### config.mk
export PLATFORM = asap7
export DESIGN_NAME = rsa_result_axi_writer_flat
export DESIGN_NICKNAME = d
export VERILOG_FILES = /design/src/rtl/rsa_result_axi_writer_if.sv /design/src/rtl/rsa_result_axi_writer.sv /design/src/flat_wrapper.sv
export SDC_FILE = /design/constraint.sdc
export NUM_CORES = 1
export LEC_CHECK = 0
export BUFFER_PORTS_ARGS = -buffer_cell BUFx2_ASAP7_75t_R
export CORE_UTILIZATION = 50
export CORNER = TC
export CTS_BUF_LIST = BUFx16f_ASAP7_75t_R
export DETAILED_ROUTE_END_ITERATION = 16
export PLACE_DENSITY = 0.85
export SKIP_CTS_REPAIR_TIMING = 1
export SKIP_LAST_GASP = 1
export SLEW_MARGIN = 40
export SYNTH_ARGS = -nofsm -noshare
export SYNTH_HDL_FRONTEND = slang
export SYNTH_SLANG_ARGS = --single-unit
### constraint.sdc
# times in ps, capacitances in fF
create_clock -name clk -period 1055 [get_ports clk]
set_input_delay 105.5 -clock clk [delete_from_list [all_inputs] [get_ports clk]]
set_output_delay 105.5 -clock clk [all_outputs]
set_load 0.5 [all_outputs]
### src/rtl/rsa_result_axi_writer_if.sv
// AXI4 write-channel bundle between the RSA result writer (master) and SRAM_INTERFACE (slave).
interface rsa_result_axi_writer_if #(
    parameter int ADDR_WIDTH = 32,
    parameter int DATA_WIDTH = 32
);
    logic [3:0]            M_AXI_AWID;
    logic [ADDR_WIDTH-1:0] M_AXI_AWADDR;
    logic [7:0]            M_AXI_AWLEN;
    logic [2:0]            M_AXI_AWSIZE;
    logic [1:0]            M_AXI_AWBURST;
    logic                  M_AXI_AWVALID;
    logic                  M_AXI_AWREADY;
    logic [DATA_WIDTH-1:0] M_AXI_WDATA;
    logic [3:0]            M_AXI_WSTRB;
    logic                  M_AXI_WLAST;
    logic                  M_AXI_WVALID;
    logic                  M_AXI_WREADY;
    logic [3:0]            M_AXI_BID;
    logic [1:0]            M_AXI_BRESP;
    logic                  M_AXI_BVALID;
    logic                  M_AXI_BREADY;

    modport master (
        output M_AXI_AWID, M_AXI_AWADDR, M_AXI_AWLEN, M_AXI_AWSIZE, M_AXI_AWBURST, M_AXI_AWVALID,
        output M_AXI_WDATA, M_AXI_WSTRB, M_AXI_WLAST, M_AXI_WVALID, M_AXI_BREADY,
        input  M_AXI_AWREADY, M_AXI_WREADY, M_AXI_BID, M_AXI_BRESP, M_AXI_BVALID
    );

    modport slave (
        input  M_AXI_AWID, M_AXI_AWADDR, M_AXI_AWLEN, M_AXI_AWSIZE, M_AXI_AWBURST, M_AXI_AWVALID,
        input  M_AXI_WDATA, M_AXI_WSTRB, M_AXI_WLAST, M_AXI_WVALID, M_AXI_BREADY,
        output M_AXI_AWREADY, M_AXI_WREADY, M_AXI_BID, M_AXI_BRESP, M_AXI_BVALID
    );
endinterface

### src/rtl/rsa_result_axi_writer.sv
// Drains the FWFT RSA result FIFO into memory as INCR AXI4 write bursts, one burst in flight,
// bursts capped at MAX_BURST beats and never crossing a 4 KB boundary.
module rsa_result_axi_writer #(
    parameter int ADDR_WIDTH = 32,
    parameter int DATA_WIDTH = 32,
    parameter int CNT_WIDTH  = 16,
    parameter int MAX_BURST  = 16
) (
    input  logic                  clk,
    input  logic                  rst,
    input  logic                  start,
    input  logic [ADDR_WIDTH-1:0] base_addr,
    input  logic [CNT_WIDTH-1:0]  word_cnt,
    output logic                  busy,
    output logic                  done,
    output logic                  err,
    input  logic [DATA_WIDTH-1:0] fifo_dout,
    input  logic                  fifo_empty,
    output logic                  fifo_rd_en,
    rsa_result_axi_writer_if.master axi
);
    localparam logic [2:0] ST_IDLE = 3'd0;
    localparam logic [2:0] ST_CALC = 3'd1;
    localparam logic [2:0] ST_AW   = 3'd2;
    localparam logic [2:0] ST_W    = 3'd3;
    localparam logic [2:0] ST_B    = 3'd4;
    localparam logic [2:0] ST_DONE = 3'd5;

    logic [2:0]            state_q,  state_d;
    logic [ADDR_WIDTH-1:0] addr_q,   addr_d;
    logic [CNT_WIDTH-1:0]  rem_q,    rem_d;
    logic [8:0]            len_q,    len_d;
    logic [7:0]            beat_q,   beat_d;
    logic [ADDR_WIDTH-1:0] awaddr_q, awaddr_d;
    logic [7:0]            awlen_q,  awlen_d;
    logic                  err_q,    err_d;

    logic [8:0]            len_calc;
    logic [CNT_WIDTH-1:0]  rem_after;
    logic                  aw_hs, w_valid, w_hs, b_hs;
    logic                  unused_bid;

    // Burst length limited by words left, MAX_BURST and the room before the next 4 KB page.
    function automatic logic [8:0] calc_len(input logic [CNT_WIDTH-1:0] rem, input logic [11:0] off);
        logic [31:0] lim;
        logic [31:0] room;
        room = (32'd4096 - {20'd0, off}) >> 2;
        lim  = 32'(rem);
        if (lim > 32'(MAX_BURST)) lim = 32'(MAX_BURST);
        if (lim > room)           lim = room;
        return 9'(lim);
    endfunction

    assign len_calc  = calc_len(rem_q, addr_q[11:0]);
    assign rem_after = rem_q - CNT_WIDTH'(len_q);
    assign aw_hs     = (state_q == ST_AW) && axi.M_AXI_AWREADY;
    assign w_valid   = (state_q == ST_W) && !fifo_empty;
    assign w_hs      = w_valid && axi.M_AXI_WREADY;
    assign b_hs      = (state_q == ST_B) && axi.M_AXI_BVALID;

    always_comb begin
        state_d  = state_q;
        addr_d   = addr_q;
        rem_d    = rem_q;
        len_d    = len_q;
        beat_d   = beat_q;
        awaddr_d = awaddr_q;
        awlen_d  = awlen_q;
        err_d    = err_q;
        case (state_q)
            ST_IDLE: begin
                if (start) begin
                    addr_d  = base_addr & ~ADDR_WIDTH'(3);
                    rem_d   = word_cnt;
                    err_d   = 1'b0;
                    state_d = (word_cnt == '0) ? ST_DONE : ST_CALC;
                end
            end
            ST_CALC: begin
                len_d    = len_calc;
                awaddr_d = addr_q;
                awlen_d  = 8'(len_calc - 9'd1);
                beat_d   = 8'd0;
                state_d  = ST_AW;
            end
            ST_AW: begin
                if (aw_hs) state_d = ST_W;
            end
            ST_W: begin
                if (w_hs) begin
                    if (beat_q == awlen_q) begin
                        beat_d  = 8'd0;
                        state_d = ST_B;
                    end else begin
                        beat_d = beat_q + 8'd1;
                    end
                end
            end
            ST_B: begin
                // An error response is recorded but the transfer carries on.
                if (b_hs) begin
                    err_d   = err_q | (axi.M_AXI_BRESP != 2'b00);
                    addr_d  = addr_q + ADDR_WIDTH'({len_q, 2'b00});
                    rem_d   = rem_after;
                    state_d = (rem_after == '0) ? ST_DONE : ST_CALC;
                end
            end
            ST_DONE: state_d = ST_IDLE;
            default: state_d = ST_IDLE;
        endcase
    end

    always_ff @(posedge clk) begin
        if (rst) begin
            state_q  <= ST_IDLE;
            addr_q   <= '0;
            rem_q    <= '0;
            len_q    <= '0;
            beat_q   <= '0;
            awaddr_q <= '0;
            awlen_q  <= '0;
            err_q    <= 1'b0;
        end else begin
            state_q  <= state_d;
            addr_q   <= addr_d;
            rem_q    <= rem_d;
            len_q    <= len_d;
            beat_q   <= beat_d;
            awaddr_q <= awaddr_d;
            awlen_q  <= awlen_d;
            err_q    <= err_d;
        end
    end

    assign busy       = (state_q == ST_CALC) || (state_q == ST_AW) ||
                        (state_q == ST_W)    || (state_q == ST_B);
    assign done       = (state_q == ST_DONE);
    assign err        = err_q;
    assign fifo_rd_en = w_hs;

    assign axi.M_AXI_AWID    = 4'h0;
    assign axi.M_AXI_AWADDR  = awaddr_q;
    assign axi.M_AXI_AWLEN   = awlen_q;
    assign axi.M_AXI_AWSIZE  = 3'b010;
    assign axi.M_AXI_AWBURST = 2'b01;
    assign axi.M_AXI_AWVALID = (state_q == ST_AW);
    assign axi.M_AXI_WDATA   = fifo_dout;
    assign axi.M_AXI_WSTRB   = 4'hF;
    assign axi.M_AXI_WLAST   = (state_q == ST_W) && (beat_q == awlen_q);
    assign axi.M_AXI_WVALID  = w_valid;
    assign axi.M_AXI_BREADY  = (state_q == ST_B);

    assign unused_bid = ^axi.M_AXI_BID;
endmodule

### src/flat_wrapper.sv
// flat-port wrapper written by rule: the top's interface ports become plain ports
module rsa_result_axi_writer_flat 
#(
    parameter int ADDR_WIDTH = 32,
    parameter int DATA_WIDTH = 32,
    parameter int CNT_WIDTH  = 16,
    parameter int MAX_BURST  = 16
)
  (clk, rst, start, base_addr, word_cnt, busy, done, err, fifo_dout, fifo_empty, fifo_rd_en, axi_M_AXI_AWID, axi_M_AXI_AWADDR, axi_M_AXI_AWLEN, axi_M_AXI_AWSIZE, axi_M_AXI_AWBURST, axi_M_AXI_AWVALID, axi_M_AXI_WDATA, axi_M_AXI_WSTRB, axi_M_AXI_WLAST, axi_M_AXI_WVALID, axi_M_AXI_BREADY, axi_M_AXI_AWREADY, axi_M_AXI_WREADY, axi_M_AXI_BID, axi_M_AXI_BRESP, axi_M_AXI_BVALID);
  rsa_result_axi_writer_if #(.ADDR_WIDTH(ADDR_WIDTH), .DATA_WIDTH(DATA_WIDTH)) axi_i ();
  input  logic clk;
  input  logic rst;
  input  logic start;
  input  logic [ADDR_WIDTH-1:0] base_addr;
  input  logic [CNT_WIDTH-1:0] word_cnt;
  output logic busy;
  output logic done;
  output logic err;
  input  logic [DATA_WIDTH-1:0] fifo_dout;
  input  logic fifo_empty;
  output logic fifo_rd_en;
  output wire logic [$bits(axi_i.M_AXI_AWID)-1:0] axi_M_AXI_AWID;
  output wire logic [$bits(axi_i.M_AXI_AWADDR)-1:0] axi_M_AXI_AWADDR;
  output wire logic [$bits(axi_i.M_AXI_AWLEN)-1:0] axi_M_AXI_AWLEN;
  output wire logic [$bits(axi_i.M_AXI_AWSIZE)-1:0] axi_M_AXI_AWSIZE;
  output wire logic [$bits(axi_i.M_AXI_AWBURST)-1:0] axi_M_AXI_AWBURST;
  output wire logic [$bits(axi_i.M_AXI_AWVALID)-1:0] axi_M_AXI_AWVALID;
  output wire logic [$bits(axi_i.M_AXI_WDATA)-1:0] axi_M_AXI_WDATA;
  output wire logic [$bits(axi_i.M_AXI_WSTRB)-1:0] axi_M_AXI_WSTRB;
  output wire logic [$bits(axi_i.M_AXI_WLAST)-1:0] axi_M_AXI_WLAST;
  output wire logic [$bits(axi_i.M_AXI_WVALID)-1:0] axi_M_AXI_WVALID;
  output wire logic [$bits(axi_i.M_AXI_BREADY)-1:0] axi_M_AXI_BREADY;
  input wire logic [$bits(axi_i.M_AXI_AWREADY)-1:0] axi_M_AXI_AWREADY;
  input wire logic [$bits(axi_i.M_AXI_WREADY)-1:0] axi_M_AXI_WREADY;
  input wire logic [$bits(axi_i.M_AXI_BID)-1:0] axi_M_AXI_BID;
  input wire logic [$bits(axi_i.M_AXI_BRESP)-1:0] axi_M_AXI_BRESP;
  input wire logic [$bits(axi_i.M_AXI_BVALID)-1:0] axi_M_AXI_BVALID;
  assign axi_M_AXI_AWID = axi_i.M_AXI_AWID;
  assign axi_M_AXI_AWADDR = axi_i.M_AXI_AWADDR;
  assign axi_M_AXI_AWLEN = axi_i.M_AXI_AWLEN;
  assign axi_M_AXI_AWSIZE = axi_i.M_AXI_AWSIZE;
  assign axi_M_AXI_AWBURST = axi_i.M_AXI_AWBURST;
  assign axi_M_AXI_AWVALID = axi_i.M_AXI_AWVALID;
  assign axi_M_AXI_WDATA = axi_i.M_AXI_WDATA;
  assign axi_M_AXI_WSTRB = axi_i.M_AXI_WSTRB;
  assign axi_M_AXI_WLAST = axi_i.M_AXI_WLAST;
  assign axi_M_AXI_WVALID = axi_i.M_AXI_WVALID;
  assign axi_M_AXI_BREADY = axi_i.M_AXI_BREADY;
  assign axi_i.M_AXI_AWREADY = axi_M_AXI_AWREADY;
  assign axi_i.M_AXI_WREADY = axi_M_AXI_WREADY;
  assign axi_i.M_AXI_BID = axi_M_AXI_BID;
  assign axi_i.M_AXI_BRESP = axi_M_AXI_BRESP;
  assign axi_i.M_AXI_BVALID = axi_M_AXI_BVALID;
  rsa_result_axi_writer #(.ADDR_WIDTH(ADDR_WIDTH), .DATA_WIDTH(DATA_WIDTH), .CNT_WIDTH(CNT_WIDTH), .MAX_BURST(MAX_BURST)) u_core (.clk(clk), .rst(rst), .start(start), .base_addr(base_addr), .word_cnt(word_cnt), .busy(busy), .done(done), .err(err), .fifo_dout(fifo_dout), .fifo_empty(fifo_empty), .fifo_rd_en(fifo_rd_en), .axi(axi_i));
endmodule
==> flow_summary.json, run 1 <==
{
  "setup_viol": 0,
  "hold_path_class": "reg2reg",
  "via_per_inst": 7.84,
  "synth_area_um2": 93.0,
  "ys_seq_area_share_pct": 30.7,
  "worst_setup_path_end_kind": "register",
  "rr_worst_depth": 12,
  "cp_top_family": "simple AND/OR/NAND/NOR gates",
  "synth-async-reset-ratio_pct": 0,
  "min_period_over_period_pct": 47.3,
  "startpoint": "u_core.rem_q[1]",
  "start_kind": "register",
  "r2r-end": "u_core.state_q[2]",
  "fmax_mhz": 2010,
  "io_pins": 186,
  "cts_tree": "built",
  "ff2ff_setup_slack_ps": 556,
  "setup.worst_path.class": "reg2reg",
  "dieArea_um2": 245,
  "drive_above_1_share_pct": 37.8,
  "drc": 0,
  "die_y_um": 15.6,
  "grt_first_pass_wirelength_um": 3040,
  "synthDistinctLibCells": 46,
  "hp-start": "u_core.rem_q[3]",
  "period_minus_slack_ps": 499,
  "root_buffer": "BUFx16f",
  "status": "completed",
  "place_congestion": 0.571,
  "cts_made_buffers": 9,
  "synth_seq_cells": 98,
  "regToRegStartpoint": "u_core.rem_q[1]",
  "syn_inst": 754,
  "placed_area_um2": 97.1,
  "clock_latency_ps": 50,
  "fp.dieW_um": 15.6,
  "holdPathEnd": "u_core.rem_q[3]",
  "yosysWarnings": 1,
  "vdd_drop_max_mv": 2.11,
  "leakagePower_nw": 84.6,
  "drt_iter0_drc": 279,
  "worst_clock_skew_ps": 5.40,
  "path_clk_slew_ps": 13,
  "synth_common_cells": "DFFHQNx1 (98), INVx1 (98), BUFx2 (96)",
  "filler_cell_count": 932,
  "slowest_stage": "DFFHQNx1",
  "final.setup.tns_ps": 0,
  "std_cell_rows": 50,
  "slowest_delay_ps": 81,
  "tightest_slew_ps": 181,
  "groute.usage.overall_pct": 9.46,
  "core_um2": 184,
  "clockBufferDepth": 2,
  "antenna_left": 0,
  "synthFlopType": "DFFHQNx1",
  "syn_avg_cell_area_um2": 0.123,
  "hold_viol": 0,
  "cp_max_fo": 9,
  "start_util_pct": 50.6,
  "synth_area_leader_cell": "DFFHQNx1",
  "crit_buf_inv": 2,
  "max-cap-violations": 0,
  "syn_to_final_growth_pct": 8.50,
  "yosysTopAreaCellShare_pct": 30.7,
  "rsz0062_at_grt": "false",
  "wl_per_cell_um": 2.18,
  "regArea_um2": 28.6,
  "cp_cell_sequence": "INVx1 > AND2x2 > OA31x2 > FAx1 > INVx1 > FAx1 > OA211x2 > AND3x1 > NAND2x1 > OR3x1 > OR5x1 > AOI211x1",
  "dpl.hpwl_um": 1410,
  "final_nets": 883,
  "grt_pass1_vias": 6229,
  "maxSlewViolCount": 0,
  "io_buffers": 100,
  "drt_wl_total_um": 1930,
  "grt_start_max_net_pins": 49,
  "cp.arrival_ps": 527,
  "multi_input_area_um2": 52.1,
  "cts_sinks": 98,
  "htreeDepth": 3,
  "diodes": 0,
  "relSlewSlack_pct": 43.3,
  "vias": 6971,
  "gr-total-overflow": 0,
  "drtPass1Iterations": 4,
  "crit_required_ps": 1083,
  "power_per_cell_area_mw_per_mm2": 7320,
  "synthTopCellsByArea": "DFFHQNx1 (31%), OA211x2 (7.8%), BUFx2 (7.5%)",
  "hold_depth": 1,
  "finalInstanceArea_um2": 101
}
[per-stage QoR]
step	setup slack (ps)	cells	util [%]	power [mW]	hold slack [ps]
2_1_floorplan	619	767	-	0.581	59.9
3_3_place_gp	518	867	52.4	0.616	66.0
3_5_place_dp	575	872	52.9	0.626	66.0
4_1_cts	563	887	54.7	0.730	66.5
5_1_grt	539	889	54.9	0.763	69.7
6_report	556	889	54.9	0.738	65.5
[power breakdown]
| group | leakage [nW] | switching (mW) | internal [mW] |
|---|---|---|---|
| Combinational | 57.5 | 0.193 | 0.195 |
| Clock | 5.06 | 0.0448 | 0.0608 |
| Sequential | 22.0 | 0.0557 | 0.189 |
| Total | 84.6 | 0.293 | 0.445 |
[final cells by class]
type | count | area share, %
clock buffers | 9 | 2.86
clock inverters | 6 | 0.433
inverters | 98 | 4.26
multi-input cells | 452 | 51.7
flip-flops and latches | 98 | 28.3
well taps | 100 | 2.89
tie cells | 15 | 0.650
repair buffers | 111 | 8.93
[cells by family after synthesis]
family | synth area share, %
AO/OA/AOI/OAI | 29.9
buffers and inverters | 13.1
AND/OR/NAND/NOR | 19.3
flip-flops | 30.7
XOR/XNOR | 5.02
adder cells (fa/ha/maj) | 1.80
other | 0.0940
[worst max path at each step]
stage                              endpoint  slack, ps  cells after the start
after floorplan           u_core.state_q[2]        619                     13
after global placement     axi_M_AXI_BREADY        518                      3
after detailed placement  u_core.state_q[2]        575                     12
after CTS                 u_core.state_q[2]        563                     12
after global routing      u_core.state_q[2]        539                     12
final                     u_core.state_q[2]        556                     12
[sequential cells by signal, indices dropped and copies added, names as in the netlist]
signal / flops
u_core.axi.M_AXI_AWADDR: 30
u_core.axi.M_AXI_AWLEN: 5
u_core.err: 1
u_core.state_q: 3
u_core.addr_q: 30
u_core.len_q: 5
u_core.rem_q: 16
u_core.beat_q: 8
[cells in the final DEF (no fill, tap or decap), types with 7 or more instances in the layout]
master	n
BUFx2	100
INVx1	99
DFFHQNx1	98
OA211x2	62
NAND2x1	59
OA21x2	32
AO21x1	32
OR3x1	23
XNOR2x2	23
AND3x1	20
OAI21x1	18
AND2x2	17
NOR2x1	16
OR4x1	16
AO221x1	16
AOI211x1	12
OAI22x1	11
OR2x2	10
AOI21x1	9
TIELOx1	9
BUFx16f	9
OR5x1	8
AOI221x1	7
[metal layers]
metal,global-route usage [%],wire (µm),vias to the layer above
M1,-,-,2631
M4,2.67,241,130
M6,0.156,1,0
M3,17.7,893,514
M2,22.4,707,3684
M7,0,0,-
M5,3.63,90,12
No activity file was read; power rests on OpenSTA's default activity.
==> run 2: changes to the inputs <==
--- a/config.mk
+++ b/config.mk
@@ -5,12 +5,13 @@
 export SDC_FILE = /design/constraint.sdc
 export NUM_CORES = 1
 export LEC_CHECK = 0
+export ABC_AREA = 1
 export BUFFER_PORTS_ARGS = -buffer_cell BUFx2_ASAP7_75t_R
 export CORE_UTILIZATION = 50
 export CORNER = TC
 export CTS_BUF_LIST = BUFx16f_ASAP7_75t_R
 export DETAILED_ROUTE_END_ITERATION = 16
-export PLACE_DENSITY = 0.85
+export PLACE_DENSITY = 0.84
 export SKIP_CTS_REPAIR_TIMING = 1
 export SKIP_LAST_GASP = 1
 export SLEW_MARGIN = 40
==> constraint.sdc (replaced) <==
# times in ps, capacitances in fF
create_clock -name clk -period 490 [get_ports clk]
set_input_delay 49 -clock clk [delete_from_list [all_inputs] [get_ports clk]]
set_output_delay 49 -clock clk [all_outputs]
set_load 0.5 [all_outputs]
==> run 2 against run 1 <==
Effect of this change:
- sequential cell count is the same
- sequential share of layout area shrank 2.8 points
- power increased to 2.6 times the previous value
- first-iteration DRC count down 71%
- design area grew 11%
- clock power rose by 140%
- critical path type unchanged
- largest cell class unchanged
- largest power group unchanged
==> flow_summary.json, run 2 <==
{
  "ff2ff_setup_slack_ps": 33,
  "dpl.hpwl_um": 1580,
  "period_minus_slack_ps": 457,
  "final.setup.tns_ps": 0,
  "timing.hold.ws_ps": 24.7,
  "grt_start_max_net_pins": 55,
  "hold_path_class": "in2reg",
  "rsz0062_at_grt": "false",
  "cp_cell_sequence": "INVx1 > NAND2x1 > OA21x2 > OA21x2 > FAx1 > INVx1 > FAx1 > AND2x2 > AND5x1 > AND5x1 > AND4x1 > NAND3x1 > AOI21x1",
  "grt_pass1_vias": 6958,
  "wl_per_cell_um": 2.01,
  "leakagePower_nw": 97.4,
  "drtPass1Iterations": 4,
  "start_util_pct": 51.1,
  "maxSlewViolCount": 0,
  "io_pins": 186,
  "rr_worst_depth": 13,
  "hold_viol": 0,
  "synth_area_leader_cell": "DFFHQNx1",
  "diodes": 0,
  "max-cap-violations": 0,
  "cts_sinks": 98,
  "start_kind": "register",
  "groute.usage.overall_pct": 9.70,
  "std_cell_rows": 52,
  "path_clk_slew_ps": 16,
  "yosysWarnings": 1,
  "synthFlopType": "DFFHQNx1",
  "clock_latency_ps": 51,
  "regToRegStartpoint": "u_core.len_q[0]",
  "io_buffers": 100,
  "hp-start": "word_cnt[8]",
  "r2r-end": "u_core.state_q[2]",
  "relSlewSlack_pct": 52.9,
  "dp_slack_ps": 34.6,
  "gr-total-overflow": 0,
  "status": "completed",
  "syn_inst": 889,
  "vias": 7489,
  "drive_above_1_share_pct": 37.4,
  "slowest_delay_ps": 60,
  "drt_iter0_drc": 82,
  "cts_tree": "built",
  "slowest_stage": "DFFHQNx1",
  "holdPathEnd": "u_core.rem_q[8]",
  "worst_setup_path_end_kind": "register",
  "cp_top_family": "simple AND/OR/NAND/NOR gates",
  "grt_first_pass_wirelength_um": 3340,
  "cp.arrival_ps": 492,
  "cts_made_buffers": 9,
  "vdd_drop_max_mv": 5.27,
  "tightest_slew_ps": 151,
  "drc": 0,
  "setup.worst_path.class": "reg2reg",
  "synth-async-reset-ratio_pct": 0,
  "synth_common_cells": "INVx1 (145), OA21x2 (124), DFFHQNx1 (98)",
  "synthTopCellsByArea": "DFFHQNx1 (28%), OA21x2 (12%), INVx1 (6.2%)",
  "die_y_um": 16.3,
  "synth_area_um2": 102,
  "drt_wl_total_um": 2110,
  "core_um2": 200,
  "root_buffer": "BUFx16f",
  "syn_avg_cell_area_um2": 0.115,
  "worst_clock_skew_ps": 5.55,
  "fmax_mhz": 2190,
  "yosysTopAreaCellShare_pct": 27.9,
  "hold_depth": 3,
  "htreeDepth": 3,
  "crit_buf_inv": 2,
  "filler_cell_count": 1005,
  "fp.dieW_um": 16.3,
  "fin_util_pct": 56.1,
  "synth_seq_cells": 98,
  "via_per_inst": 7.14,
  "place_congestion": 0.549,
  "min_period_over_period_pct": 93.2,
  "crit_required_ps": 525,
  "yosys.cell_count.top_type": "INVx1",
  "synthDistinctLibCells": 44,
  "power_per_cell_area_mw_per_mm2": 16900,
  "clockBufferDepth": 2,
  "final_nets": 1038,
  "antenna_left": 0,
  "syn_to_final_growth_pct": 9.61,
  "mostFrequentLayoutCells": "INVx1 (143), OA21x2 (124), BUFx2 (100)",
  "ys_seq_area_share_pct": 27.9,
  "setup_viol": 0,
  "final_common_cell": "INVx1",
  "cp_max_fo": 3,
  "fin_ws_ps": 33.1,
  "dieArea_um2": 266
}
run 2: kinds of logic after synthesis:
family | synth area share, %
AOI/OAI and AO/OA | 29.9
xor gates and xnor gates | 5.19
and+or+nand+nor | 22.8
DFF | 27.9
adders and majority gates | 1.13
buffers and inverters | 13.0
other | 0.0855
run 2: per-stage QoR:
stage | power, mW | std cells | area [µm²]
6_report | 1.90 | 1049 | 112
3_5_place_dp | 1.65 | 1031 | 108
3_3_place_gp | 1.64 | 1031 | 108
2_1_floorplan | 1.51 | 902 | 103
5_1_grt | 1.97 | 1049 | 112
4_1_cts | 1.90 | 1047 | 112
run 2: worst reg2reg max path: stages (launching register included):
cell	delay [ps]
DFFHQNx1	60
INVx1	20
NAND2x1	25
OA21x2	30
OA21x2	28
FAx1	19
INVx1	26
FAx1	57
AND2x2	31
AND5x1	40
AND5x1	41
AND4x1	36
NAND3x1	16
AOI21x1	15
run 2: how the worst max path moves through the flow:
stage                          from           endpoint  slack [ps]  cells past startpoint
finish              u_core.len_q[0]  u_core.state_q[2]          33                     13
global route        u_core.len_q[0]  u_core.state_q[2]          16                     13
CTS                 u_core.len_q[0]  u_core.state_q[2]          36                     13
detailed placement  u_core.len_q[0]  u_core.state_q[2]          35                     13
global placement    u_core.len_q[0]  u_core.state_q[2]          38                     13
floorplan           u_core.rem_q[2]  u_core.state_q[2]          44                     13
run 2: final cells by class:
cell class / count / area (µm²) / area share (%)
sequential: 98 / 28.6 / 25.5
inverter: 151 / 6.77 / 6.03
tap: 104 / 3.03 / 2.70
tie: 15 / 0.656 / 0.585
timing repair buffer: 115 / 8.86 / 7.90
clock buffer: 10 / 3.21 / 2.86
clock inverter: 6 / 0.714 / 0.637
multi-input combinational: 550 / 60.4 / 53.8
run 2: power by group:
group / switching (mW) / total [mW] / leakage, nW / internal (mW)
clock: 0.104 / 0.250 / 5.76 / 0.146
combinational: 0.642 / 1.15 / 69.7 / 0.508
sequential: 0.0854 / 0.501 / 22.0 / 0.415
total: 0.831 / 1.90 / 97.4 / 1.07
run 2: per-layer routing:
layer	wire, µm	vias to the layer above	track usage, %
M1	-	2918	-
M2	793	3989	23.3
M3	961	465	18.3
M4	273	103	2.95
M5	79	14	2.82
M6	1	0	0.191
M7	0	-	0
==> run 3: changes to the inputs <==
--- a/config.mk
+++ b/config.mk
@@ -7,11 +7,11 @@
 export LEC_CHECK = 0
 export ABC_AREA = 1
 export BUFFER_PORTS_ARGS = -buffer_cell BUFx2_ASAP7_75t_R
-export CORE_UTILIZATION = 50
+export CORE_UTILIZATION = 33
 export CORNER = TC
 export CTS_BUF_LIST = BUFx16f_ASAP7_75t_R
 export DETAILED_ROUTE_END_ITERATION = 16
-export PLACE_DENSITY = 0.84
+export PLACE_DENSITY = 0.63
 export SKIP_CTS_REPAIR_TIMING = 1
 export SKIP_LAST_GASP = 1
 export SLEW_MARGIN = 40
==> run 3 against run 2 <==
Effect of this change:
- non-clock buffer count up 3
- die area up 45%
- sequential power down 0.8%
- clock skew down 0.70 ps
- combinational power about the same
- first-iteration DRC count up 110%
- cell count up 2.6%
- register-to-register slack worse by 3 ps
- via count down 1.1%
- critical path depth unchanged
- critical path type unchanged
- clock power up 10%
- routed wire length up 6.3%
==> flow_summary.json, run 3 (synthesis gave the netlist of run 2 again) <==
{
  "fp.dieW_um": 19.6,
  "path_clk_slew_ps": 15,
  "place_congestion": 0.549,
  "maxSlewViolCount": 0,
  "setup.worst_path.class": "reg2reg",
  "pwr-share-seq_pct": 25.8,
  "min_period_over_period_pct": 93.9,
  "vdd_drop_max_mv": 5.39,
  "drive_above_1_share_pct": 37.6,
  "cp_top_family": "simple AND/OR/NAND/NOR gates",
  "drt_iter0_drc": 171,
  "cts_tree": "built",
  "final.setup.tns_ps": 0,
  "relSlewSlack_pct": 50.7,
  "mostFrequentLayoutCells": "INVx1 (143), OA21x2 (124), BUFx2 (100)",
  "slowest_stage": "DFFHQNx1",
  "io_pins": 186,
  "antenna_left": 0,
  "tightest_slew_ps": 158,
  "worst_clock_skew_ps": 4.85,
  "wl_per_cell_um": 2.08,
  "holdPathEnd": "u_core.rem_q[8]",
  "drtPass1Iterations": 3,
  "grt_first_pass_wirelength_um": 3470,
  "dieArea_um2": 385,
  "cts_sinks": 98,
  "switching_share_pct": 43.5,
  "rsz0062_at_grt": "false",
  "clock_latency_ps": 50,
  "cp_max_fo": 3,
  "drc": 0,
  "cts_made_buffers": 9,
  "grt_start_max_net_pins": 52,
  "final_nets": 1041,
  "p_comb_share_pct": 59.9,
  "p_switching_uw": 839,
  "placed_area_um2": 109,
  "drt_wl_total_um": 2240,
  "start_kind": "register",
  "p_int_mw": 1.09,
  "power_per_cell_area_mw_per_mm2": 16900,
  "groute.usage.overall_pct": 7.10,
  "core_um2": 303,
  "period_minus_slack_ps": 460,
  "htreeDepth": 3,
  "cp.arrival_ps": 495,
  "ff2ff_setup_slack_ps": 30,
  "fin_ws_ps": 30.0,
  "die_y_um": 19.6,
  "hold_path_class": "in2reg",
  "diodes": 0,
  "gr-total-overflow": 0,
  "setup_viol": 0,
  "dp_slack_ps": 32.7,
  "dpl.hpwl_um": 1730,
  "hp-start": "word_cnt[8]",
  "worst_setup_path_end_kind": "register",
  "p_clk_share_pct": 14.3,
  "leakagePower_nw": 99.1,
  "fin_util_pct": 37.7,
  "stdcell_count": 1076,
  "grt_pass1_vias": 6712,
  "std_cell_rows": 64,
  "start_util_pct": 33.8,
  "vias": 7407,
  "regToRegStartpoint": "u_core.len_q[0]",
  "slowest_delay_ps": 60,
  "io_buffers": 100,
  "crit_required_ps": 525,
  "fmax_mhz": 2170,
  "finalInstanceArea_um2": 114,
  "status": "completed",
  "startpoint": "u_core.len_q[0]",
  "max-cap-violations": 0,
  "crit_buf_inv": 2,
  "r2r-end": "u_core.state_q[2]",
  "via_per_inst": 6.88,
  "hold_viol": 0,
  "final_common_cell": "INVx1",
  "rr_worst_depth": 13,
  "clockBufferDepth": 2,
  "hold_depth": 3,
  "cp_cell_sequence": "INVx1 > NAND2x1 > OA21x2 > OA21x2 > FAx1 > INVx1 > FAx1 > AND2x2 > AND5x1 > AND5x1 > AND4x1 > NAND3x1 > AOI21x1",
  "dp.cells": 1060,
  "root_buffer": "BUFx16f",
  "syn_to_final_growth_pct": 11.6
}
-- run 3: cell types whose count changed in the layout (fill, tap and decap cells not counted), sizes merged --
| cell | previous run | this run |
|---|---|---|
| BUF | 125 | 129 |
| CKINVDC | 1 | 3 |
| INV | 156 | 153 |
-- run 3: cell type report --
| type | count | area (µm²) |
|---|---|---|
| tie cells | 15 | 0.656 |
| fillers | 1506 | 189 |
| well taps | 128 | 3.73 |
| clock buffers | 11 | 3.53 |
| multi-input cells | 550 | 60.4 |
| clock inverters | 5 | 1.22 |
| flip-flops and latches | 98 | 28.6 |
| repair buffers | 118 | 9.33 |
| inverters | 151 | 6.77 |
-- run 3: how the worst max path moves through the flow --
stage          slack (ps)                 to  cells past startpoint
2_1_floorplan          44  u_core.state_q[2]                     13
3_5_place_dp           33  u_core.state_q[2]                     13
3_3_place_gp           36  u_core.state_q[2]                     13
4_1_cts                33  u_core.state_q[2]                     13
5_1_grt                13  u_core.state_q[2]                     13
6_report               30  u_core.state_q[2]                     13
-- run 3: metal layers --
layer | part of all wire [%] | global-route usage, % | wire (µm)
M2 | 44 | 18.1 | 975
M7 | 0 | 0 | 0
M4 | 9.8 | 2.00 | 219
M3 | 43 | 12.8 | 971
M5 | 3.3 | 1.83 | 73
M6 | 0.045 | 0.0986 | 1
-- run 3: through the flow --
step | hold slack [ps] | total power [mW]
2_1_floorplan | 51.4 | 1.51
3_3_place_gp | 53.1 | 1.66
3_5_place_dp | 53.3 | 1.66
4_1_cts | 22.2 | 1.94
5_1_grt | 22.3 | 2.01
6_report | 25.6 | 1.93
-- run 3: tightest hold or removal path, delay by kind of cell --
kind	cells	cell delay, ps
buffers and inverters	1	17
AO/OA/AOI/OAI	2	23
-- run 3: power groups by stage --
| stage | combinational (mW) | sequential, mW | clock (mW) |
|---|---|---|---|
| floorplan | 1.01 | 0.493 | 0 |
| global placement | 1.15 | 0.505 | 0 |
| detailed placement | 1.16 | 0.506 | 0 |
| CTS | 1.16 | 0.497 | 0.279 |
| global route | 1.22 | 0.503 | 0.286 |
| finish | 1.16 | 0.497 | 0.276 |
